Note: the PDK is modified. The flow below ran on ASAP7 with modified .lib files, in which the cells' delays, pin capacitances and power were randomly rescaled. The results are therefore not those of the original ASAP7. The other PDK files (.lef, .gds, wire RC) are unchanged.

==> config.mk <==
export PLATFORM = asap7
export DESIGN_NAME = alu_cmd_sequencer
export DESIGN_NICKNAME = d
export VERILOG_FILES = /design/src/rtl/alu_cmd_sequencer.sv
export SDC_FILE = /design/constraint.sdc
export NUM_CORES = 1
export LEC_CHECK = 0
export ABC_AREA = 0
export BUFFER_PORTS_ARGS = -buffer_cell BUFx2_ASAP7_75t_R
export CAP_MARGIN = 30
export CORE_AREA = 1 1 9.1 9.3
export CORNER = TC
export CTS_BUF_LIST = BUFx4_ASAP7_75t_R
export CTS_CLUSTER_DIAMETER = 25
export DETAILED_ROUTE_END_ITERATION = 16
export DIE_AREA = 0 0 10.1 10.3
export HOLD_SLACK_MARGIN = 10.0
export PLACE_DENSITY = 0.84
export SKIP_LAST_GASP = 1
export SYNTH_ARGS = -nofsm -noshare
export SYNTH_HDL_FRONTEND = slang
export SYNTH_SLANG_ARGS = --single-unit
export TC_NLDM_LIB_FILES = /design/modified/asap7sc7p5t_AO_RVT_TT_nldm_211120.lib /design/modified/asap7sc7p5t_INVBUF_RVT_TT_nldm_220122.lib /design/modified/asap7sc7p5t_OA_RVT_TT_nldm_211120.lib /design/modified/asap7sc7p5t_SIMPLE_RVT_TT_nldm_211120.lib /design/modified/asap7sc7p5t_SEQ_RVT_TT_nldm_220123.lib
==> constraint.sdc <==
# times in ps, capacitances in fF
create_clock -name clk -period 1079 [get_ports clk]
set_input_delay 215.8 -clock clk [delete_from_list [all_inputs] [get_ports clk]]
set_output_delay 215.8 -clock clk [all_outputs]
set_load 2 [all_outputs]
==> src/rtl/alu_cmd_sequencer.sv <==
// rtl/alu_cmd_sequencer.sv - command FIFO and repeat sequencer driving the accumulator ALU
module alu_cmd_sequencer #(
    parameter int DEPTH = 4
) (
    input  logic       clk,
    input  logic       rst,
    input  logic       cmd_valid,
    output logic       cmd_ready,
    input  logic [3:0] cmd_opcode,
    input  logic [3:0] cmd_operand,
    input  logic [1:0] cmd_repeat,
    input  logic       flush,
    output logic [3:0] alu_opcode,
    output logic [3:0] alu_a,
    output logic       issue_valid,
    output logic       busy,
    output logic       illegal
);

    localparam int AW = $clog2(DEPTH);
    localparam logic [AW:0] DEPTH_W = (AW+1)'(DEPTH);
    localparam logic [AW:0] LAST    = (AW+1)'(DEPTH - 1);
    localparam logic [AW:0] ONE     = (AW+1)'(1);

    localparam logic [3:0] OP_NOP   = 4'd0;
    localparam logic [3:0] OP_RESET = 4'd1;
    localparam logic [3:0] OP_ADD   = 4'd5;
    localparam logic [3:0] OP_AND   = 4'd9;

    typedef enum logic {S_IDLE, S_ISSUE} state_t;

    state_t      state, state_nxt;
    logic [9:0]  mem [DEPTH];
    logic [AW:0] wr_ptr, rd_ptr, count;
    logic [1:0]  rep_left, rep_nxt;
    logic [3:0]  opc_nxt, a_nxt;
    logic        iv_nxt, ill_nxt;
    logic        push, pop;
    logic [9:0]  head;
    logic [3:0]  head_op, head_opd;
    logic [1:0]  head_rep;
    logic        head_legal;

    function automatic logic [AW:0] ptr_inc(input logic [AW:0] p);
        return (p == LAST) ? '0 : p + ONE;
    endfunction

    assign cmd_ready  = rst & (count < DEPTH_W);
    assign push       = cmd_valid & cmd_ready & ~flush;
    assign busy       = issue_valid | (count != '0);

    assign head       = mem[rd_ptr[AW-1:0]];
    assign head_op    = head[9:6];
    assign head_opd   = head[5:2];
    assign head_rep   = head[1:0];
    assign head_legal = (head_op == OP_NOP) || (head_op == OP_RESET) ||
                        (head_op == OP_ADD) || (head_op == OP_AND);

    always_ff @(posedge clk or negedge rst) begin
        if (!rst) state <= S_IDLE;
        else      state <= state_nxt;
    end

    // Pop whenever the issue slot is free or finishing, so commands run back-to-back.
    always_comb begin
        state_nxt = state;
        pop       = 1'b0;
        if (flush) begin
            state_nxt = S_IDLE;
        end else begin
            case (state)
                S_IDLE: begin
                    if (count != '0) begin
                        pop       = 1'b1;
                        state_nxt = S_ISSUE;
                    end
                end
                S_ISSUE: begin
                    if (rep_left == 2'd0) begin
                        if (count != '0) pop = 1'b1;
                        else             state_nxt = S_IDLE;
                    end
                end
                default: state_nxt = S_IDLE;
            endcase
        end
    end

    always_comb begin
        opc_nxt = alu_opcode;
        a_nxt   = alu_a;
        iv_nxt  = issue_valid;
        rep_nxt = rep_left;
        ill_nxt = illegal;
        if (flush) begin
            opc_nxt = OP_NOP;
            a_nxt   = 4'd0;
            iv_nxt  = 1'b0;
            rep_nxt = 2'd0;
        end else if (pop) begin
            // Illegal opcodes still occupy their slot but are neutralised to NO-OP.
            opc_nxt = head_legal ? head_op : OP_NOP;
            a_nxt   = (head_legal && head_op != OP_RESET) ? head_opd : 4'd0;
            iv_nxt  = 1'b1;
            rep_nxt = head_rep;
            ill_nxt = illegal | ~head_legal;
        end else if (state == S_ISSUE && rep_left != 2'd0) begin
            rep_nxt = rep_left - 2'd1;
        end else if (state_nxt == S_IDLE) begin
            opc_nxt = OP_NOP;
            a_nxt   = 4'd0;
            iv_nxt  = 1'b0;
        end
    end

    always_ff @(posedge clk or negedge rst) begin
        if (!rst) begin
            alu_opcode  <= OP_NOP;
            alu_a       <= 4'd0;
            issue_valid <= 1'b0;
            rep_left    <= 2'd0;
            illegal     <= 1'b0;
        end else begin
            alu_opcode  <= opc_nxt;
            alu_a       <= a_nxt;
            issue_valid <= iv_nxt;
            rep_left    <= rep_nxt;
            illegal     <= ill_nxt;
        end
    end

    always_ff @(posedge clk or negedge rst) begin
        if (!rst) begin
            wr_ptr <= '0;
            rd_ptr <= '0;
            count  <= '0;
        end else if (flush) begin
            wr_ptr <= '0;
            rd_ptr <= '0;
            count  <= '0;
        end else begin
            if (push) wr_ptr <= ptr_inc(wr_ptr);
            if (pop)  rd_ptr <= ptr_inc(rd_ptr);
            case ({push, pop})
                2'b10:   count <= count + ONE;
                2'b01:   count <= count - ONE;
                default: count <= count;
            endcase
        end
    end

    always_ff @(posedge clk) begin
        if (push) mem[wr_ptr[AW-1:0]] <= {cmd_opcode, cmd_operand, cmd_repeat};
    end

endmodule

==> asap7_excerpts/config.mk <==
# Excerpt of asap7/config.mk
# The design's config.mk overrides what is set with ?=.
export DONT_USE_CELLS          = *x1p*_ASAP7* *xp*_ASAP7*
export DONT_USE_CELLS          += SDF* ICG*
export IO_PLACER_H             ?= M4
export IO_PLACER_V             ?= M5
export PLACE_DENSITY ?= 0.60
export MIN_ROUTING_LAYER       ?= M2
export MIN_CLK_ROUTING_LAYER   ?= M4
export MAX_ROUTING_LAYER       ?= M7
==> asap7_excerpts/tech.lef <==
# Excerpt of asap7/lef/asap7_tech_1x_201209.lef
LAYER M2
  TYPE ROUTING ;
  DIRECTION HORIZONTAL ;
  WIDTH 0.018 ;
  PITCH 0.045 0.036 ;
END M2
LAYER M3
  TYPE ROUTING ;
  DIRECTION VERTICAL ;
  PITCH 0.036 ;
  WIDTH 0.018 ;
END M3
LAYER M4
  TYPE ROUTING ;
  DIRECTION HORIZONTAL ;
  PITCH 0.048 ;
  WIDTH 0.024 ;
END M4
LAYER M5
  TYPE ROUTING ;
  DIRECTION VERTICAL ;
  PITCH 0.048 ;
  WIDTH 0.024 ;
END M5
LAYER M6
  TYPE ROUTING ;
  DIRECTION HORIZONTAL ;
  PITCH 0.064 ;
  WIDTH 0.032 ;
END M6
LAYER M7
  TYPE ROUTING ;
  DIRECTION VERTICAL ;
  PITCH 0.064 ;
  WIDTH 0.032 ;
  TYPE ROUTING ;
  DIRECTION VERTICAL ;
END M7
# Excerpt of asap7/lef/asap7sc7p5t_28_R_1x_220121a.lef
SITE asap7sc7p5t
  CLASS CORE ;
  SIZE 0.054 BY 0.270 ;
END asap7sc7p5t
==> asap7_excerpts/setRC.tcl <==
# Excerpt of asap7/setRC.tcl
# kohm/um and fF/um, for estimates until the routed wires are extracted.
set_layer_rc -layer M2 -resistance 4.62311E-02 -capacitance 1.84542E-01
set_layer_rc -layer M3 -resistance 3.63251E-02 -capacitance 1.53955E-01
set_layer_rc -layer M4 -resistance 2.03083E-02 -capacitance 1.89434E-01
set_layer_rc -layer M5 -resistance 1.93005E-02 -capacitance 1.71593E-01
set_layer_rc -layer M6 -resistance 1.18619E-02 -capacitance 1.76146E-01
set_layer_rc -layer M7 -resistance 1.25311E-02 -capacitance 1.47030E-01
set_wire_rc -signal -resistance 3.23151E-02 -capacitance 1.73323E-01
set_wire_rc -clock -resistance 5.13971E-02 -capacitance 1.44549E-01
==> asap7_excerpts/modified/cells.lib <==
/* modified .lib: these are not the original PDK's values */
/* Excerpt of the modified library that the flow read. It holds, for a selection of cell families,
   the type with the most total area after synthesis of the first run. It also covers part of the
   worst setup path after layout of the first run. Delay tables are given for some arcs of that
   path, cut to the rows and columns near its slews and loads. Further tables are examples, with
   their first few index points only. All files have the units and conditions of the first.
   Everything else is left out. */
/* /design/modified/asap7sc7p5t_AO_RVT_TT_nldm_211120.lib (modified) */
library (asap7sc7p5t_AO_RVT_TT_nldm_211120) {
  delay_model : table_lookup;
  capacitive_load_unit (1,ff);
  leakage_power_unit : "1pW";
  time_unit : "1ps";
  voltage_unit : "1V";
  nom_voltage : 0.7;
  lu_table_template (delay_template_7x7_x1) {
    variable_1 : input_net_transition;
    variable_2 : total_output_net_capacitance;
  }
  cell (AO21x1_ASAP7_75t_R) {
    area : 0.08748;
    leakage_power () {
      value : 149.24;
    }
    pin (Y) {
      direction : output;
      function : "(A1 * A2) + (B)";
      timing () {
        related_pin : "A1";
        timing_sense : positive_unate;
        timing_type : combinational;
        cell_rise (delay_template_7x7_x1) {
          index_1 ("5, 10, 20");
          index_2 ("0.72, 1.44, 2.88");
          values ( \
            "15.6505, 18.7223, 24.3041", \
            "16.6904, 19.7607, 25.3374", \
            "18.6007, 21.6742, 27.2622" \
          );
        }
      }
    }
    pin (A1) {
      direction : input;
      capacitance : 0.556025;
      rise_capacitance : 0.556025;
      fall_capacitance : 0.547479;
    }
    pin (A2) {
      direction : input;
      capacitance : 0.57002;
      rise_capacitance : 0.57002;
      fall_capacitance : 0.56961;
    }
    pin (B) {
      direction : input;
      capacitance : 0.570737;
      rise_capacitance : 0.56451;
      fall_capacitance : 0.570737;
    }
  }
}
/* /design/modified/asap7sc7p5t_INVBUF_RVT_TT_nldm_220122.lib (modified) */
library (asap7sc7p5t_INVBUF_RVT_TT_nldm_211120) {
  lu_table_template (delay_template_7x7_x1) {
    variable_1 : input_net_transition;
    variable_2 : total_output_net_capacitance;
  }
  cell (BUFx2_ASAP7_75t_R) {
    area : 0.0729;
    leakage_power () {
      value : 200.546;
    }
    pin (Y) {
      direction : output;
      function : "A";
      timing () {
        related_pin : "A";
        timing_sense : positive_unate;
        timing_type : combinational;
        cell_rise (delay_template_7x7_x1) {
          index_1 ("5, 10, 20, 40");
          index_2 ("1.44, 2.88, 5.76, 11.52, 23.04, 46.08");
          values ( \
            "29.1365, 34.841, 45.1205, 64.8004, 103.654, 181.179", \
            "32.1949, 37.7796, 48.2475, 67.8103, 106.621, 184.156", \
            "37.7531, 43.3755, 53.6097, 73.1678, 112.059, 189.594", \
            "46.9695, 52.768, 63.1089, 82.7507, 121.542, 199.05" \
          );
        }
      }
    }
    pin (A) {
      direction : input;
      capacitance : 0.560993;
      rise_capacitance : 0.560993;
      fall_capacitance : 0.560941;
    }
  }
  cell (INVx1_ASAP7_75t_R) {
    area : 0.04374;
    leakage_power () {
      value : 50.6472;
    }
    pin (Y) {
      direction : output;
      function : "!A";
      timing () {
        related_pin : "A";
        timing_sense : negative_unate;
        timing_type : combinational;
        cell_rise (delay_template_7x7_x1) {
          index_1 ("5, 10, 20");
          index_2 ("0.72, 1.44, 2.88");
          values ( \
            "7.45972, 10.6286, 16.8215", \
            "9.39531, 12.5452, 18.6979", \
            "12.5207, 16.4901, 22.8578" \
          );
        }
      }
    }
    pin (A) {
      direction : input;
      capacitance : 0.576533;
      rise_capacitance : 0.576533;
      fall_capacitance : 0.576272;
    }
  }
}
/* /design/modified/asap7sc7p5t_OA_RVT_TT_nldm_211120.lib (modified) */
library (asap7sc7p5t_OA_RVT_TT_nldm_211120) {
  lu_table_template (delay_template_7x7_x1) {
    variable_1 : input_net_transition;
    variable_2 : total_output_net_capacitance;
  }
  power_lut_template (power_template_7x7_x1) {
    variable_1 : input_transition_time;
    variable_2 : total_output_net_capacitance;
  }
  cell (OA21x2_ASAP7_75t_R) {
    area : 0.10206;
    leakage_power () {
      value : 161.818;
    }
    pin (Y) {
      direction : output;
      function : "(A1 * B) + (A2 * B)";
      timing () {
        related_pin : "A1";
        timing_sense : positive_unate;
        timing_type : combinational;
        cell_rise (delay_template_7x7_x1) {
          index_1 ("5, 10, 20");
          index_2 ("1.44, 2.88, 5.76");
          values ( \
            "23.7694, 27.9254, 35.1386", \
            "25.4833, 29.6364, 36.8407", \
            "29.2137, 33.3037, 40.5207" \
          );
        }
      }
      internal_power () {
        related_pin : "B";
        when : "(!A1 * A2)";
        rise_power (power_template_7x7_x1) {
          index_1 ("5, 10, 20");
          index_2 ("1.44, 2.88");
          values ( \
            "0.238568, 0.250097", \
            "0.233482, 0.244664", \
            "0.227735, 0.232911" \
          );
        }
      }
    }
    pin (A1) {
      direction : input;
      capacitance : 0.538043;
      rise_capacitance : 0.530731;
      fall_capacitance : 0.538043;
    }
    pin (A2) {
      direction : input;
      capacitance : 0.567344;
      rise_capacitance : 0.566406;
      fall_capacitance : 0.567344;
    }
    pin (B) {
      direction : input;
      capacitance : 0.555474;
      rise_capacitance : 0.555474;
      fall_capacitance : 0.548158;
    }
  }
}
/* /design/modified/asap7sc7p5t_SIMPLE_RVT_TT_nldm_211120.lib (modified) */
library (asap7sc7p5t_SIMPLE_RVT_TT_nldm_211120) {
  lu_table_template (delay_template_7x7_x1) {
    variable_1 : input_net_transition;
    variable_2 : total_output_net_capacitance;
  }
  power_lut_template (power_template_7x7_x1) {
    variable_1 : input_transition_time;
    variable_2 : total_output_net_capacitance;
  }
  cell (AND2x2_ASAP7_75t_R) {
    area : 0.08748;
    leakage_power () {
      value : 187.233;
    }
    pin (Y) {
      direction : output;
      function : "(A * B)";
      timing () {
        related_pin : "B";
        timing_sense : positive_unate;
        timing_type : combinational;
        cell_rise (delay_template_7x7_x1) {
          index_1 ("40, 80, 160, 320");
          index_2 ("1.44, 2.88");
          values ( \
            "41.1517, 46.3212", \
            "50.6547, 55.8804", \
            "63.1478, 68.6611", \
            "78.2934, 84.575" \
          );
        }
      }
    }
    pin (A) {
      direction : input;
      capacitance : 0.391494;
      rise_capacitance : 0.391494;
      fall_capacitance : 0.380783;
    }
    pin (B) {
      direction : input;
      capacitance : 0.426321;
      rise_capacitance : 0.42608;
      fall_capacitance : 0.426321;
    }
  }
  cell (FAx1_ASAP7_75t_R) {
    area : 0.20412;
    leakage_power () {
      value : 233.408;
    }
    pin (CON) {
      direction : output;
      function : "(!A * !B) + (!A * !CI) + (!B * !CI)";
      timing () {
        related_pin : "A";
        timing_sense : negative_unate;
        timing_type : combinational;
        cell_rise (delay_template_7x7_x1) {
          index_1 ("5, 10");
          index_2 ("0.72, 1.44, 2.88");
          values ( \
            "20.5951, 26.6365, 38.6534", \
            "22.3106, 28.4097, 40.4119" \
          );
        }
      }
    }
    pin (SN) {
      direction : output;
      function : "(A * B * !CI) + (A * !B * CI) + (!A * B * CI) + (!A * !B * !CI)";
    }
    pin (A) {
      direction : input;
      capacitance : 1.64426;
      rise_capacitance : 1.64096;
      fall_capacitance : 1.64426;
    }
    pin (B) {
      direction : input;
      capacitance : 1.79704;
      rise_capacitance : 1.79627;
      fall_capacitance : 1.79704;
    }
    pin (CI) {
      direction : input;
      capacitance : 1.34501;
      rise_capacitance : 1.34307;
      fall_capacitance : 1.34501;
    }
  }
  cell (NAND2x1_ASAP7_75t_R) {
    area : 0.08748;
    leakage_power () {
      value : 135.029;
    }
    pin (Y) {
      direction : output;
      function : "(!A) + (!B)";
      timing () {
        related_pin : "A";
        timing_sense : negative_unate;
        timing_type : combinational;
        cell_rise (delay_template_7x7_x1) {
          index_1 ("5, 10");
          index_2 ("0.72, 1.44, 2.88");
          values ( \
            "16.9147, 21.7463, 31.1702", \
            "19.7108, 24.701, 34.0934" \
          );
        }
      }
      internal_power () {
        related_pin : "B";
        rise_power (power_template_7x7_x1) {
          index_1 ("5, 10");
          index_2 ("0.72, 1.44, 2.88");
          values ( \
            "0.267575, 0.278219, 0.28684", \
            "0.257048, 0.265388, 0.275034" \
          );
        }
      }
    }
    pin (A) {
      direction : input;
      capacitance : 0.782245;
      rise_capacitance : 0.782245;
      fall_capacitance : 0.753637;
    }
    pin (B) {
      direction : input;
      capacitance : 0.782361;
      rise_capacitance : 0.781186;
      fall_capacitance : 0.782361;
    }
  }
  cell (NOR2x1_ASAP7_75t_R) {
    area : 0.08748;
    leakage_power () {
      value : 102.578;
    }
    pin (Y) {
      direction : output;
      function : "(!A * !B)";
      timing () {
        related_pin : "A";
        timing_sense : negative_unate;
        timing_type : combinational;
        cell_rise (delay_template_7x7_x1) {
          index_1 ("5, 10, 20");
          index_2 ("0.72, 1.44, 2.88");
          values ( \
            "12.3449, 16.0767, 23.4285", \
            "14.3448, 18.1061, 25.4961", \
            "17.5202, 21.7056, 29.1352" \
          );
        }
      }
    }
    pin (A) {
      direction : input;
      capacitance : 0.801088;
      rise_capacitance : 0.770994;
      fall_capacitance : 0.801088;
    }
    pin (B) {
      direction : input;
      capacitance : 0.813744;
      rise_capacitance : 0.813744;
      fall_capacitance : 0.811768;
    }
  }
  cell (OR3x1_ASAP7_75t_R) {
    area : 0.08748;
    leakage_power () {
      value : 88.9079;
    }
    pin (Y) {
      direction : output;
      function : "(A) + (B) + (C)";
      timing () {
        related_pin : "A";
        timing_sense : positive_unate;
        timing_type : combinational;
        cell_rise (delay_template_7x7_x1) {
          index_1 ("5, 10, 20");
          index_2 ("0.72, 1.44");
          values ( \
            "19.0257, 23.4019", \
            "21.422, 25.7899", \
            "25.5332, 29.9117" \
          );
        }
      }
    }
    pin (A) {
      direction : input;
      capacitance : 0.502783;
      rise_capacitance : 0.502783;
      fall_capacitance : 0.501;
    }
    pin (B) {
      direction : input;
      capacitance : 0.470103;
      rise_capacitance : 0.460482;
      fall_capacitance : 0.470103;
    }
    pin (C) {
      direction : input;
      capacitance : 0.470346;
      rise_capacitance : 0.459827;
      fall_capacitance : 0.470346;
    }
  }
  cell (TIEHIx1_ASAP7_75t_R) {
    area : 0.04374;
    leakage_power () {
      value : 0.876833;
    }
    pin (H) {
      direction : output;
      function : "1";
    }
  }
  cell (XNOR2x2_ASAP7_75t_R) {
    area : 0.16038;
    leakage_power () {
      value : 290.941;
    }
    pin (Y) {
      direction : output;
      function : "(A * B) + (!A * !B)";
      timing () {
        related_pin : "A";
        timing_sense : positive_unate;
        timing_type : combinational;
        when : "B";
        cell_rise (delay_template_7x7_x1) {
          index_1 ("5, 10");
          index_2 ("1.44, 2.88");
          values ( \
            "23.4613, 27.4207", \
            "24.6983, 28.6572" \
          );
        }
      }
    }
    pin (A) {
      direction : input;
      capacitance : 0.768397;
      rise_capacitance : 0.76503;
      fall_capacitance : 0.768397;
    }
    pin (B) {
      direction : input;
      capacitance : 0.742875;
      rise_capacitance : 0.742875;
      fall_capacitance : 0.660258;
    }
  }
}
/* /design/modified/asap7sc7p5t_SEQ_RVT_TT_nldm_220123.lib (modified) */
library (asap7sc7p5t_SEQ_RVT_TT_nldm_220123) {
  lu_table_template (delay_template_7x7) {
    variable_1 : input_net_transition;
    variable_2 : total_output_net_capacitance;
  }
  power_lut_template (passive_power_template_7x1) {
    variable_1 : input_transition_time;
  }
  cell (DFFHQNx1_ASAP7_75t_R) {
    area : 0.2916;
    leakage_power () {
      value : 328.524;
    }
    pin (QN) {
      direction : output;
      function : "IQN";
      timing () {
        related_pin : "CLK";
        timing_sense : non_unate;
        timing_type : rising_edge;
        cell_rise (delay_template_7x7) {
          index_1 ("5, 10, 20");
          index_2 ("0.72, 1.44, 2.88");
          values ( \
            "56.2627, 62.1102, 71.6339", \
            "58.3336, 64.1876, 73.7134", \
            "62.2435, 68.0993, 77.6239" \
          );
        }
      }
    }
    pin (CLK) {
      direction : input;
      capacitance : 0.394031;
      rise_capacitance : 0.393808;
      fall_capacitance : 0.394031;
      internal_power () {
        when : "(!D * !QN)";
        fall_power (passive_power_template_7x1) {
          index_1 ("5, 10, 20");
          values ( \
            "0.556622, 0.553293, 0.547571" \
          );
        }
      }
    }
    pin (D) {
      direction : input;
      capacitance : 0.463822;
      rise_capacitance : 0.463822;
      fall_capacitance : 0.461236;
    }
    ff (IQN,IQNN) {
      clocked_on : "CLK";
      next_state : "!D";
    }
  }
}
Results with the modified .lib:
=== Use of the excerpt's cells after synthesis of the first run ===
{| class="wikitable"
|+ Cells by type
! library cell !! count !! total area (sq um)
|-
| DFFHQNx1 || 40 || 11.664
|-
| NAND2x1 || 57 || 4.986
|-
| OA21x2 || 44 || 4.491
|-
| AO21x1 || 24 || 2.100
|-
| INVx1 || 43 || 1.881
|-
| BUFx2 || 18 || 1.312
|-
| NOR2x1 || 14 || 1.225
|-
| OR3x1 || 8 || 0.700
|-
| XNOR2x2 || 3 || 0.481
|-
| AND2x2 || 4 || 0.350
|-
| FAx1 || 1 || 0.204
|-
| TIEHIx1 || 1 || 0.044
|-
| other types (14) || 65 || 12.262
|-
| total || 322 || 41.699
|}

=== Cell delays on the worst setup path of the routed design of the first run ===
With extracted wires. A load is pins plus wire; the timer also models wire resistance, so a delay can differ from the table's value at that load.

* Path kind: input-to-output
* Arrival at the input port: 215.8 ps

{| class="wikitable"
|+ Arc by arc
! library cell !! arc !! transitions !! wire delay to the input (ps) !! input transition (ps) !! load (fF) !! arc delay (ps)
|-
| BUFx2 || A->Y || rise->rise || 0.0 || 0.1 || 15.05 || 72.0
|-
| AND2x2 || B->Y || rise->rise || 3.4 || 125.4 || 1.44 || 57.7
|-
| BUFx2 || A->Y || rise->rise || 0.1 || 21.1 || 2.14 || 40.9
|}

* Arrival: 390.1 ps
* Data required time: 863.2 ps
* Slack: 473.1 ps

Results with the modified .lib:
==> out/summary.txt, run 1 <==
hold-fix buffers at CTS -> 0
number of DRC markers in iteration 0 -> 55
leakage power figure -> 45.15 nW
area fraction in compound gates after synthesis -> 23.99%
number of port buffers -> 24
maximum count of clock buffers along a single path -> 2
clock-pin slew of the registers on the worst-case setup and hold paths -> 33 ps
number of I/O pins -> 26
switching pwr -> 0.07624 mW
Post-DRT Antenna Nets -> 0
number of distinct library cells after synthesis -> 26
fraction of power consumed by the clock network -> 14.7%
worst reg2reg endpoint -> alu_a[0]$_DFFE_PN0P_
number of buffers added by the clock tree synthesis step -> 9
final hold violation count -> 0
endpoints failing setup -> 0
Tot Pwr -> 0.2423 mW
worst slack after detailed placement -> 419.9 ps
classification of the worst setup path -> input pin to primary output
synthesis-to-layout area growth -> 10.07%
final worst setup slack -> 473.1 ps
share of async-settable or async-resettable flops after synthesis -> 32.20%
Antenna Cells -> 0
post-cts sizing count -> 0
worst reg-to-reg path cell count -> 6
fraction of final layout cells sized beyond drive strength 1 -> 30.19%
detail-routed via count per cell -> 6.361
list of most frequent post-synthesis cells -> NAND2x1_ASAP7_75t_R (57), OA21x2_ASAP7_75t_R (44), INVx1_ASAP7_75t_R (43), DFFHQNx1_ASAP7_75t_R (40), AO21x1_ASAP7_75t_R (24)
H-tree depth -> 3
sequential cell area -> 18.87 um2
number of cells produced by synthesis -> 322
count of maximum capacitance violations -> 0
clock sink total -> 59
half-perimeter wire length after detailed placement -> 446.6 um
M3 Routed Length -> 319 um
nature of the critical path startpoint -> input pin
CTS tree -> done
final WL -> 643 um
crit path capture type -> primary output
most frequent cell after synthesis -> NAND2x1_ASAP7_75t_R
post-synthesis cell area -> 41.70 um2
Synth top area share -> 27.97%
Pwr Density -> 5278 nW/um2
global-route total usage across every layer -> 8.129%
count of final max-slew check failures -> 0
row count -> 30
adder and majority cell fraction of the synthesized area -> 0.8042%
count of yosys warnings during synthesis -> 1
Starting Density -> 63.98%
cell count of the worst hold path -> 1
data arrival time of the worst path -> 390 ps
most area-consuming cells after synthesis -> DFFHQNx1_ASAP7_75t_R (28%), DFFASRHQNx1_ASAP7_75t_R (17%), NAND2x1_ASAP7_75t_R (12%), OA21x2_ASAP7_75t_R (11%), AO21x1_ASAP7_75t_R (5.0%)
start point of the critical path -> rst
global-route wire length before repair -> 1088 um
largest family of logic cells by synthesized area -> compound AO/OA/AOI/OAI gates
combined area of the multi-input logic cells -> 19.32 um2
M2 routed wirelength after detailed routing -> 240 um
routed wirelength normalized by instance count -> 1.527 um
Fmax achieved -> 1.650 GHz
number of buffers inserted to repair setup after CTS -> 0
number of remaining DRC errors -> 0
final net count -> 371
flops & latches, synth -> 59
Gate power share -> 44.4%
largest fanout of any net on the critical path -> 21
register-to-register setup slack -> 595 ps
r2r startpoint -> rd_ptr[0]$_DFFE_PN0P_
maximum number of pins on one net before global-route repair -> 43
sequential power share -> 41.0%
most instantiated flip-flop cell in the synthesis netlist -> DFFHQNx1_ASAP7_75t_R
proportion of total power due to net switching -> 31.47%
CP required -> 863 ps
length of the first detailed-routing pass in iterations -> 4
maximum clock skew at final layout -> 6.740 ps
Die Span X -> 10.10 um
final cycle utilization of the critical path -> 56.16%
number of global-route vias before repair -> 2432
Worst-Skew Late Latency -> 110 ps
parity-gate share of the synthesized area counting xor and xnor cells -> 1.154%
class of the tightest hold or removal check -> flop to flop
sink of the worst hold path -> alu_opcode[2]$_DFFE_PN0P_
peak ir drop on the vdd network -> 1.123 mV
vertical extent of the die -> 10.30 um
sequential cell area fraction in the yosys report -> 45.24%
result of the run -> completed
weighted congestion at the end of routability-driven global placement -> 0.5574
worst relative slew slack -> 26.29%
area leader, netlist -> DFFHQNx1_ASAP7_75t_R
number of fill cells -> 341
total number of vias -> 2678
Post-Synthesis Mean Instance Area -> 0.1295 um2
clock tree root buffer cell -> BUFx4_ASAP7_75t_R
Die Area -> 104.0 um2
Hold Crit Start -> alu_opcode[2]$_DFFE_PN0P_
total overflow reported by the global router -> 0
Worst-Margin Slew -> 235.9 ps
RSZ-0062 raised after global routing -> false
core box area -> 65.17 um2
clock period minus worst slack -> 605.9 ps
simple-gate area share of the yosys netlist -> 20.38%
final-layout setup total negative slack -> 0 ps
M4 routed WL -> 63 um
internal power contribution -> 0.1660 mW
metrics by stage:
step	cell area [um2]	hold WS [ps]	util [%]	cells
final	45.90	66.76	70.43	421
after global routing	45.90	69.28	70.43	421
after CTS	45.90	67.57	70.43	421
after detailed placement	44.53	68.59	68.32	405
after global placement	44.53	67.51	68.32	405
after floorplan	42.49	65.10	-	340
placed cells by master (no fill, tap or decap), types with 6 or more instances in the layout:
cell	Yosys	final
OR3x1_ASAP7_75t_R	8	8
BUFx4_ASAP7_75t_R	0	11
BUFx2_ASAP7_75t_R	18	24
INVx1_ASAP7_75t_R	43	46
NOR2x1_ASAP7_75t_R	14	14
DFFASRHQNx1_ASAP7_75t_R	19	19
OA21x2_ASAP7_75t_R	44	44
OA211x2_ASAP7_75t_R	16	16
OR4x1_ASAP7_75t_R	6	6
NAND2x1_ASAP7_75t_R	57	57
TIEHIx1_ASAP7_75t_R	1	19
AO21x1_ASAP7_75t_R	24	24
DFFHQNx1_ASAP7_75t_R	40	40
sequential cells by signal, indices dropped and copies added (netlist names):
| name | flops |
|---|---|
| mem | 40 |
| alu_a | 4 |
| alu_opcode | 3 |
| count | 3 |
| rd_ptr | 2 |
| rep_left | 2 |
| wr_ptr | 2 |
| illegal | 1 |
| issue_valid | 1 |
| state | 1 |
how the worst max path moves through the flow:
stage | endpoint | slack (ps) | depth (start not counted)
floorplan | count[2]$_DFFE_PN0P_ | 523 | 10
global placement | mem[3][0]$_DFFE_PP_ | 425 | 6
detailed placement | mem[3][8]$_DFFE_PP_ | 420 | 6
CTS | cmd_ready | 472 | 3
global route | cmd_ready | 457 | 3
finish | cmd_ready | 473 | 3
kinds of logic (layout without fill, tap and decap cells):
kind of cell | after synthesis | after routing
buf+inv | 63 | 84
fa+ha+maj | 2 | 2
simple gates | 96 | 96
flops | 59 | 59
other cells | 2 | 20
xor+xnor | 3 | 3
compound gates | 97 | 97
power by group through the flow:
stage                     sequential, mW  combinational (mW)  clock [mW]
after floorplan                   0.0991               0.100           0
after global placement             0.101               0.106           0
after detailed placement           0.102               0.107           0
after CTS                         0.0993               0.108      0.0355
after global routing               0.100               0.113      0.0380
final                             0.0992               0.108      0.0355
worst max-delay path, cell delays in order:
cell and delay (ps):
BUFx2_ASAP7_75t_R 72, AND2x2_ASAP7_75t_R 58, BUFx2_ASAP7_75t_R 41
metal layers:
metal	up-vias	share of wire [%]	track usage, %
M1	1098	-	-
M2	1418	37	18.60
M3	138	50	15.59
M4	24	9.8	3.225
M5	0	3.0	2.503
M6	0	0	0
M7	-	0	0
final cells by class:
cell class	count	share of cell area, %
well taps	60	3.812
multi-input cells	198	42.09
repair buffers	25	4.003
flip-flops and latches	59	41.11
clock buffers	11	2.446
clock inverters	5	0.5400
tie cells	20	1.906
inverters	43	4.098
Power figures use the tool's default switching activity.
==> inputs of run 2 (changes only) <==
Settings changed: ABC_AREA 0 to 1, CORE_AREA 1 1 9.1 9.3 to 1 1 9.9 10.1, DIE_AREA 0 0 10.1 10.3 to 0 0 10.9 11.1, PLACE_DENSITY 0.84 to 0.75.
Clock period 1079 ps to 500 ps, I/O delays scaled along.
Results with the modified .lib:
==> out/summary.txt, run 2 <==
clock sink total -> 59 (unchanged)
clock-pin slew of the registers on the worst-case setup and hold paths -> 33 ps (about the same)
final net count -> 374 (+0.81%)
final hold violation count -> 0 (unchanged)
count of final max-slew check failures -> 0 (unchanged)
final-layout setup total negative slack -> 0 ps (unchanged)
row count -> 33 (+10%)
final cycle utilization of the critical path -> 86.26%
total overflow reported by the global router -> 0 (unchanged)
class of the tightest hold or removal check -> input pin to async pin
count of yosys warnings during synthesis -> 1 (unchanged)
vertical extent of the die -> 11.10 um (+7.8%)
CP required -> 400 ps (-463 ps)
worst relative slew slack -> 30.36% (+4.1 points)
final WL -> 667 um (+3.7%)
leakage power figure -> 44.41 nW (-1.6%)
half-perimeter wire length after detailed placement -> 478.5 um (+7.1%)
sequential cell area fraction in the yosys report -> 44.32% (-0.93 points)
nature of the critical path startpoint -> flop
worst reg-to-reg path cell count -> 4 (-2)
Worst-Skew Late Latency -> 109 ps (about the same)
count of maximum capacitance violations -> 0 (unchanged)
maximum count of clock buffers along a single path -> 2 (unchanged)
routed wirelength normalized by instance count -> 1.551 um (+1.6%)
length of the first detailed-routing pass in iterations -> 3 (-1)
leading cell type in the layout, fill and taps excluded -> AO21x1_ASAP7_75t_R
CP cell instances -> AND4x2, INVx1, BUFx2
Antenna Cells -> 0 (unchanged)
number of distinct library cells after synthesis -> 32 (+23%)
number of instances in the placed design -> 413 (+2.0%)
global-route wire length before repair -> 1155 um (+6.2%)
commonest cells after routing, fill and taps aside -> AO21x1_ASAP7_75t_R (54), NOR2x1_ASAP7_75t_R (53), DFFHQNx1_ASAP7_75t_R (40)
hold-fix buffers at CTS -> 1 (+1)
Post-Synthesis Mean Instance Area -> 0.1339 um2 (+3.4%)
list of most frequent post-synthesis cells -> AO21x1_ASAP7_75t_R (54), NOR2x1_ASAP7_75t_R (53), DFFHQNx1_ASAP7_75t_R (40), INVx1_ASAP7_75t_R (35), DFFASRHQNx1_ASAP7_75t_R (19)
non-filler instance count after layout -> 430 (+2.1%)
area of placed instances -> 45.82 um2 (+2.9%)
Fmax achieved -> 2.319 GHz
number of remaining DRC errors -> 0 (unchanged)
H-tree depth -> 3 (unchanged)
Post-DRT Antenna Nets -> 0 (unchanged)
synthesis-to-layout area growth -> 11.20%
clock tree root buffer cell -> BUFx4_ASAP7_75t_R
flip-flop count of the largest register, all copies and words added -> 40 (unchanged)
flops & latches, synth -> 59 (unchanged)
post-cts sizing count -> 0 (unchanged)
detail-routed via count per cell -> 6.167 (-3.0%)
core box area -> 78.91 um2 (+21%)
clock period minus worst slack -> 431.3 ps
Die Area -> 121.0 um2 (+16%)
slowest stage cell, crit path -> DFFASRHQNx1_ASAP7_75t_R
number of buffers inserted to repair setup after CTS -> 0 (unchanged)
crit path capture type -> primary output
largest fanout of any net on the critical path -> 6 (-71%)
number of DRC markers in iteration 0 -> 43 (-22%)
most area-consuming cells after synthesis -> DFFHQNx1_ASAP7_75t_R (27%), DFFASRHQNx1_ASAP7_75t_R (17%), AO21x1_ASAP7_75t_R (11%), NOR2x1_ASAP7_75t_R (11%), AOI21x1_ASAP7_75t_R (4.9%)
number of buffers added by the clock tree synthesis step -> 9 (unchanged)
result of the run -> completed
most instantiated flip-flop cell in the synthesis netlist -> DFFHQNx1_ASAP7_75t_R
total number of vias -> 2652 (-0.97%)
post-synthesis cell area -> 42.57 um2 (+2.1%)
Pwr Density -> 13200 nW/um2 (+150%)
number of port buffers -> 24 (unchanged)
number of I/O pins -> 26 (unchanged)
biggest cell delay along the critical path -> 110 ps (+38 ps)
most frequent cell after synthesis -> AO21x1_ASAP7_75t_R
endpoints failing setup -> 0 (unchanged)
worst hold-check slack -> 15.09 ps (-51.67 ps)
classification of the worst setup path -> flop to primary output
fraction of final layout cells sized beyond drive strength 1 -> 21.15% (-9.0 points)
Die Span X -> 10.90 um (+7.9%)
global-route total usage across every layer -> 7.290% (-0.84 points)
share of async-settable or async-resettable flops after synthesis -> 32.20% (unchanged)
maximum clock skew at final layout -> 7.065 ps (+0.3253 ps)
post-route cell area -> 47.34 um2 (+3.1%)
number of cells produced by synthesis -> 318 (-1.2%)
Starting Density -> 53.95% (-10 points)
weighted congestion at the end of routability-driven global placement -> 0.5298 (-5.0%)
area leader, netlist -> DFFHQNx1_ASAP7_75t_R
Synth top area share -> 27.40% (-0.57 points)
RSZ-0062 raised after global routing -> false
Worst-Margin Slew -> 222.9 ps (-13.00 ps)
peak ir drop on the vdd network -> 2.871 mV (+160%)
maximum number of pins on one net before global-route repair -> 24 (-44%)
utilization after layout -> 60.00% (-10 points)
data arrival time of the worst path -> 331 ps (-59 ps)
number of global-route vias before repair -> 2571 (+5.7%)
CTS tree -> done
number of fill cells -> 430 (+26%)
[run 2: cell types whose count changed after synthesis, moves of 11 or more]
cell,previous run,this run
AO21x1_ASAP7_75t_R,24,54
AOI21x1_ASAP7_75t_R,3,18
BUFx2_ASAP7_75t_R,18,7
NAND2x1_ASAP7_75t_R,57,16
NOR2x1_ASAP7_75t_R,14,53
OA211x2_ASAP7_75t_R,16,0
OA21x2_ASAP7_75t_R,44,2
[run 2: path summary, 6_finish.rpt]
kind | startpoint | endpoint | slack, ps
worst max-delay path | count[2]$_DFFE_PN0P_ | busy | 69
worst min-delay path | rst | wr_ptr[1]$_DFFE_PN0P_ | 15
worst max register to register | count[2]$_DFFE_PN0P_ | mem[1][5]$_DFFE_PP_ | 110
worst min register to register | alu_opcode[0]$_DFFE_PN0P_ | alu_opcode[0]$_DFFE_PN0P_ | 67
max in group asynchronous | rst | rep_left[0]$_DFFE_PN0P_ | 387
min in group clk | cmd_opcode[3] | mem[2][9]$_DFFE_PP_ | 21
[run 2: through the flow]
step                      setup slack (ps)  power (mW)
after floorplan                      182.3      0.5183
after global placement               97.31      0.5491
after detailed placement             88.74      0.5524
after CTS                            63.96      0.6286
after global routing                 55.27      0.6516
final                                68.72      0.6250
[run 2: worst max-delay path: cells and delay by family, from the launching register on]
family,cells,cell delay (ps)
AND/OR/NAND/NOR,1,65
flip-flops,1,110
buffers and inverters,2,47
[run 2: cell families after synthesis]
logic type | share of synthesized area (%)
compound gates | 27.53
xor+xnor | 0.3767
fa+ha+maj | 0.4795
buf+inv | 7.671
flops | 44.32
other cells | 0.2055
simple gates | 19.42
[run 2: area by class of cell]
class	count	area [um2]	share of cell area (%)
repair buffers	28	2.085	4.404
flip-flops and latches	59	18.87	39.85
clock inverters	4	0.2187	0.4620
inverters	39	1.793	3.788
tie cells	20	0.8748	1.848
multi-input cells	202	20.35	42.99
clock buffers	12	1.225	2.587
well taps	66	1.925	4.065
[run 2: where the power goes]
part           switching [mW]  leakage, nW  internal, mW
combinational           0.154         25.1         0.129
clock                  0.0436         2.28        0.0363
sequential             0.0408         17.1         0.221
total                   0.238         44.4         0.387
[run 2: routing by layer]
metal | routed length (um) | up-vias | track usage, %
M7 | 0 | - | 0
M6 | 0 | 0 | 0
M5 | 18 | 0 | 2.434
M4 | 44 | 23 | 1.840
M3 | 327 | 106 | 14.71
M2 | 277 | 1425 | 16.49
M1 | - | 1098 | -
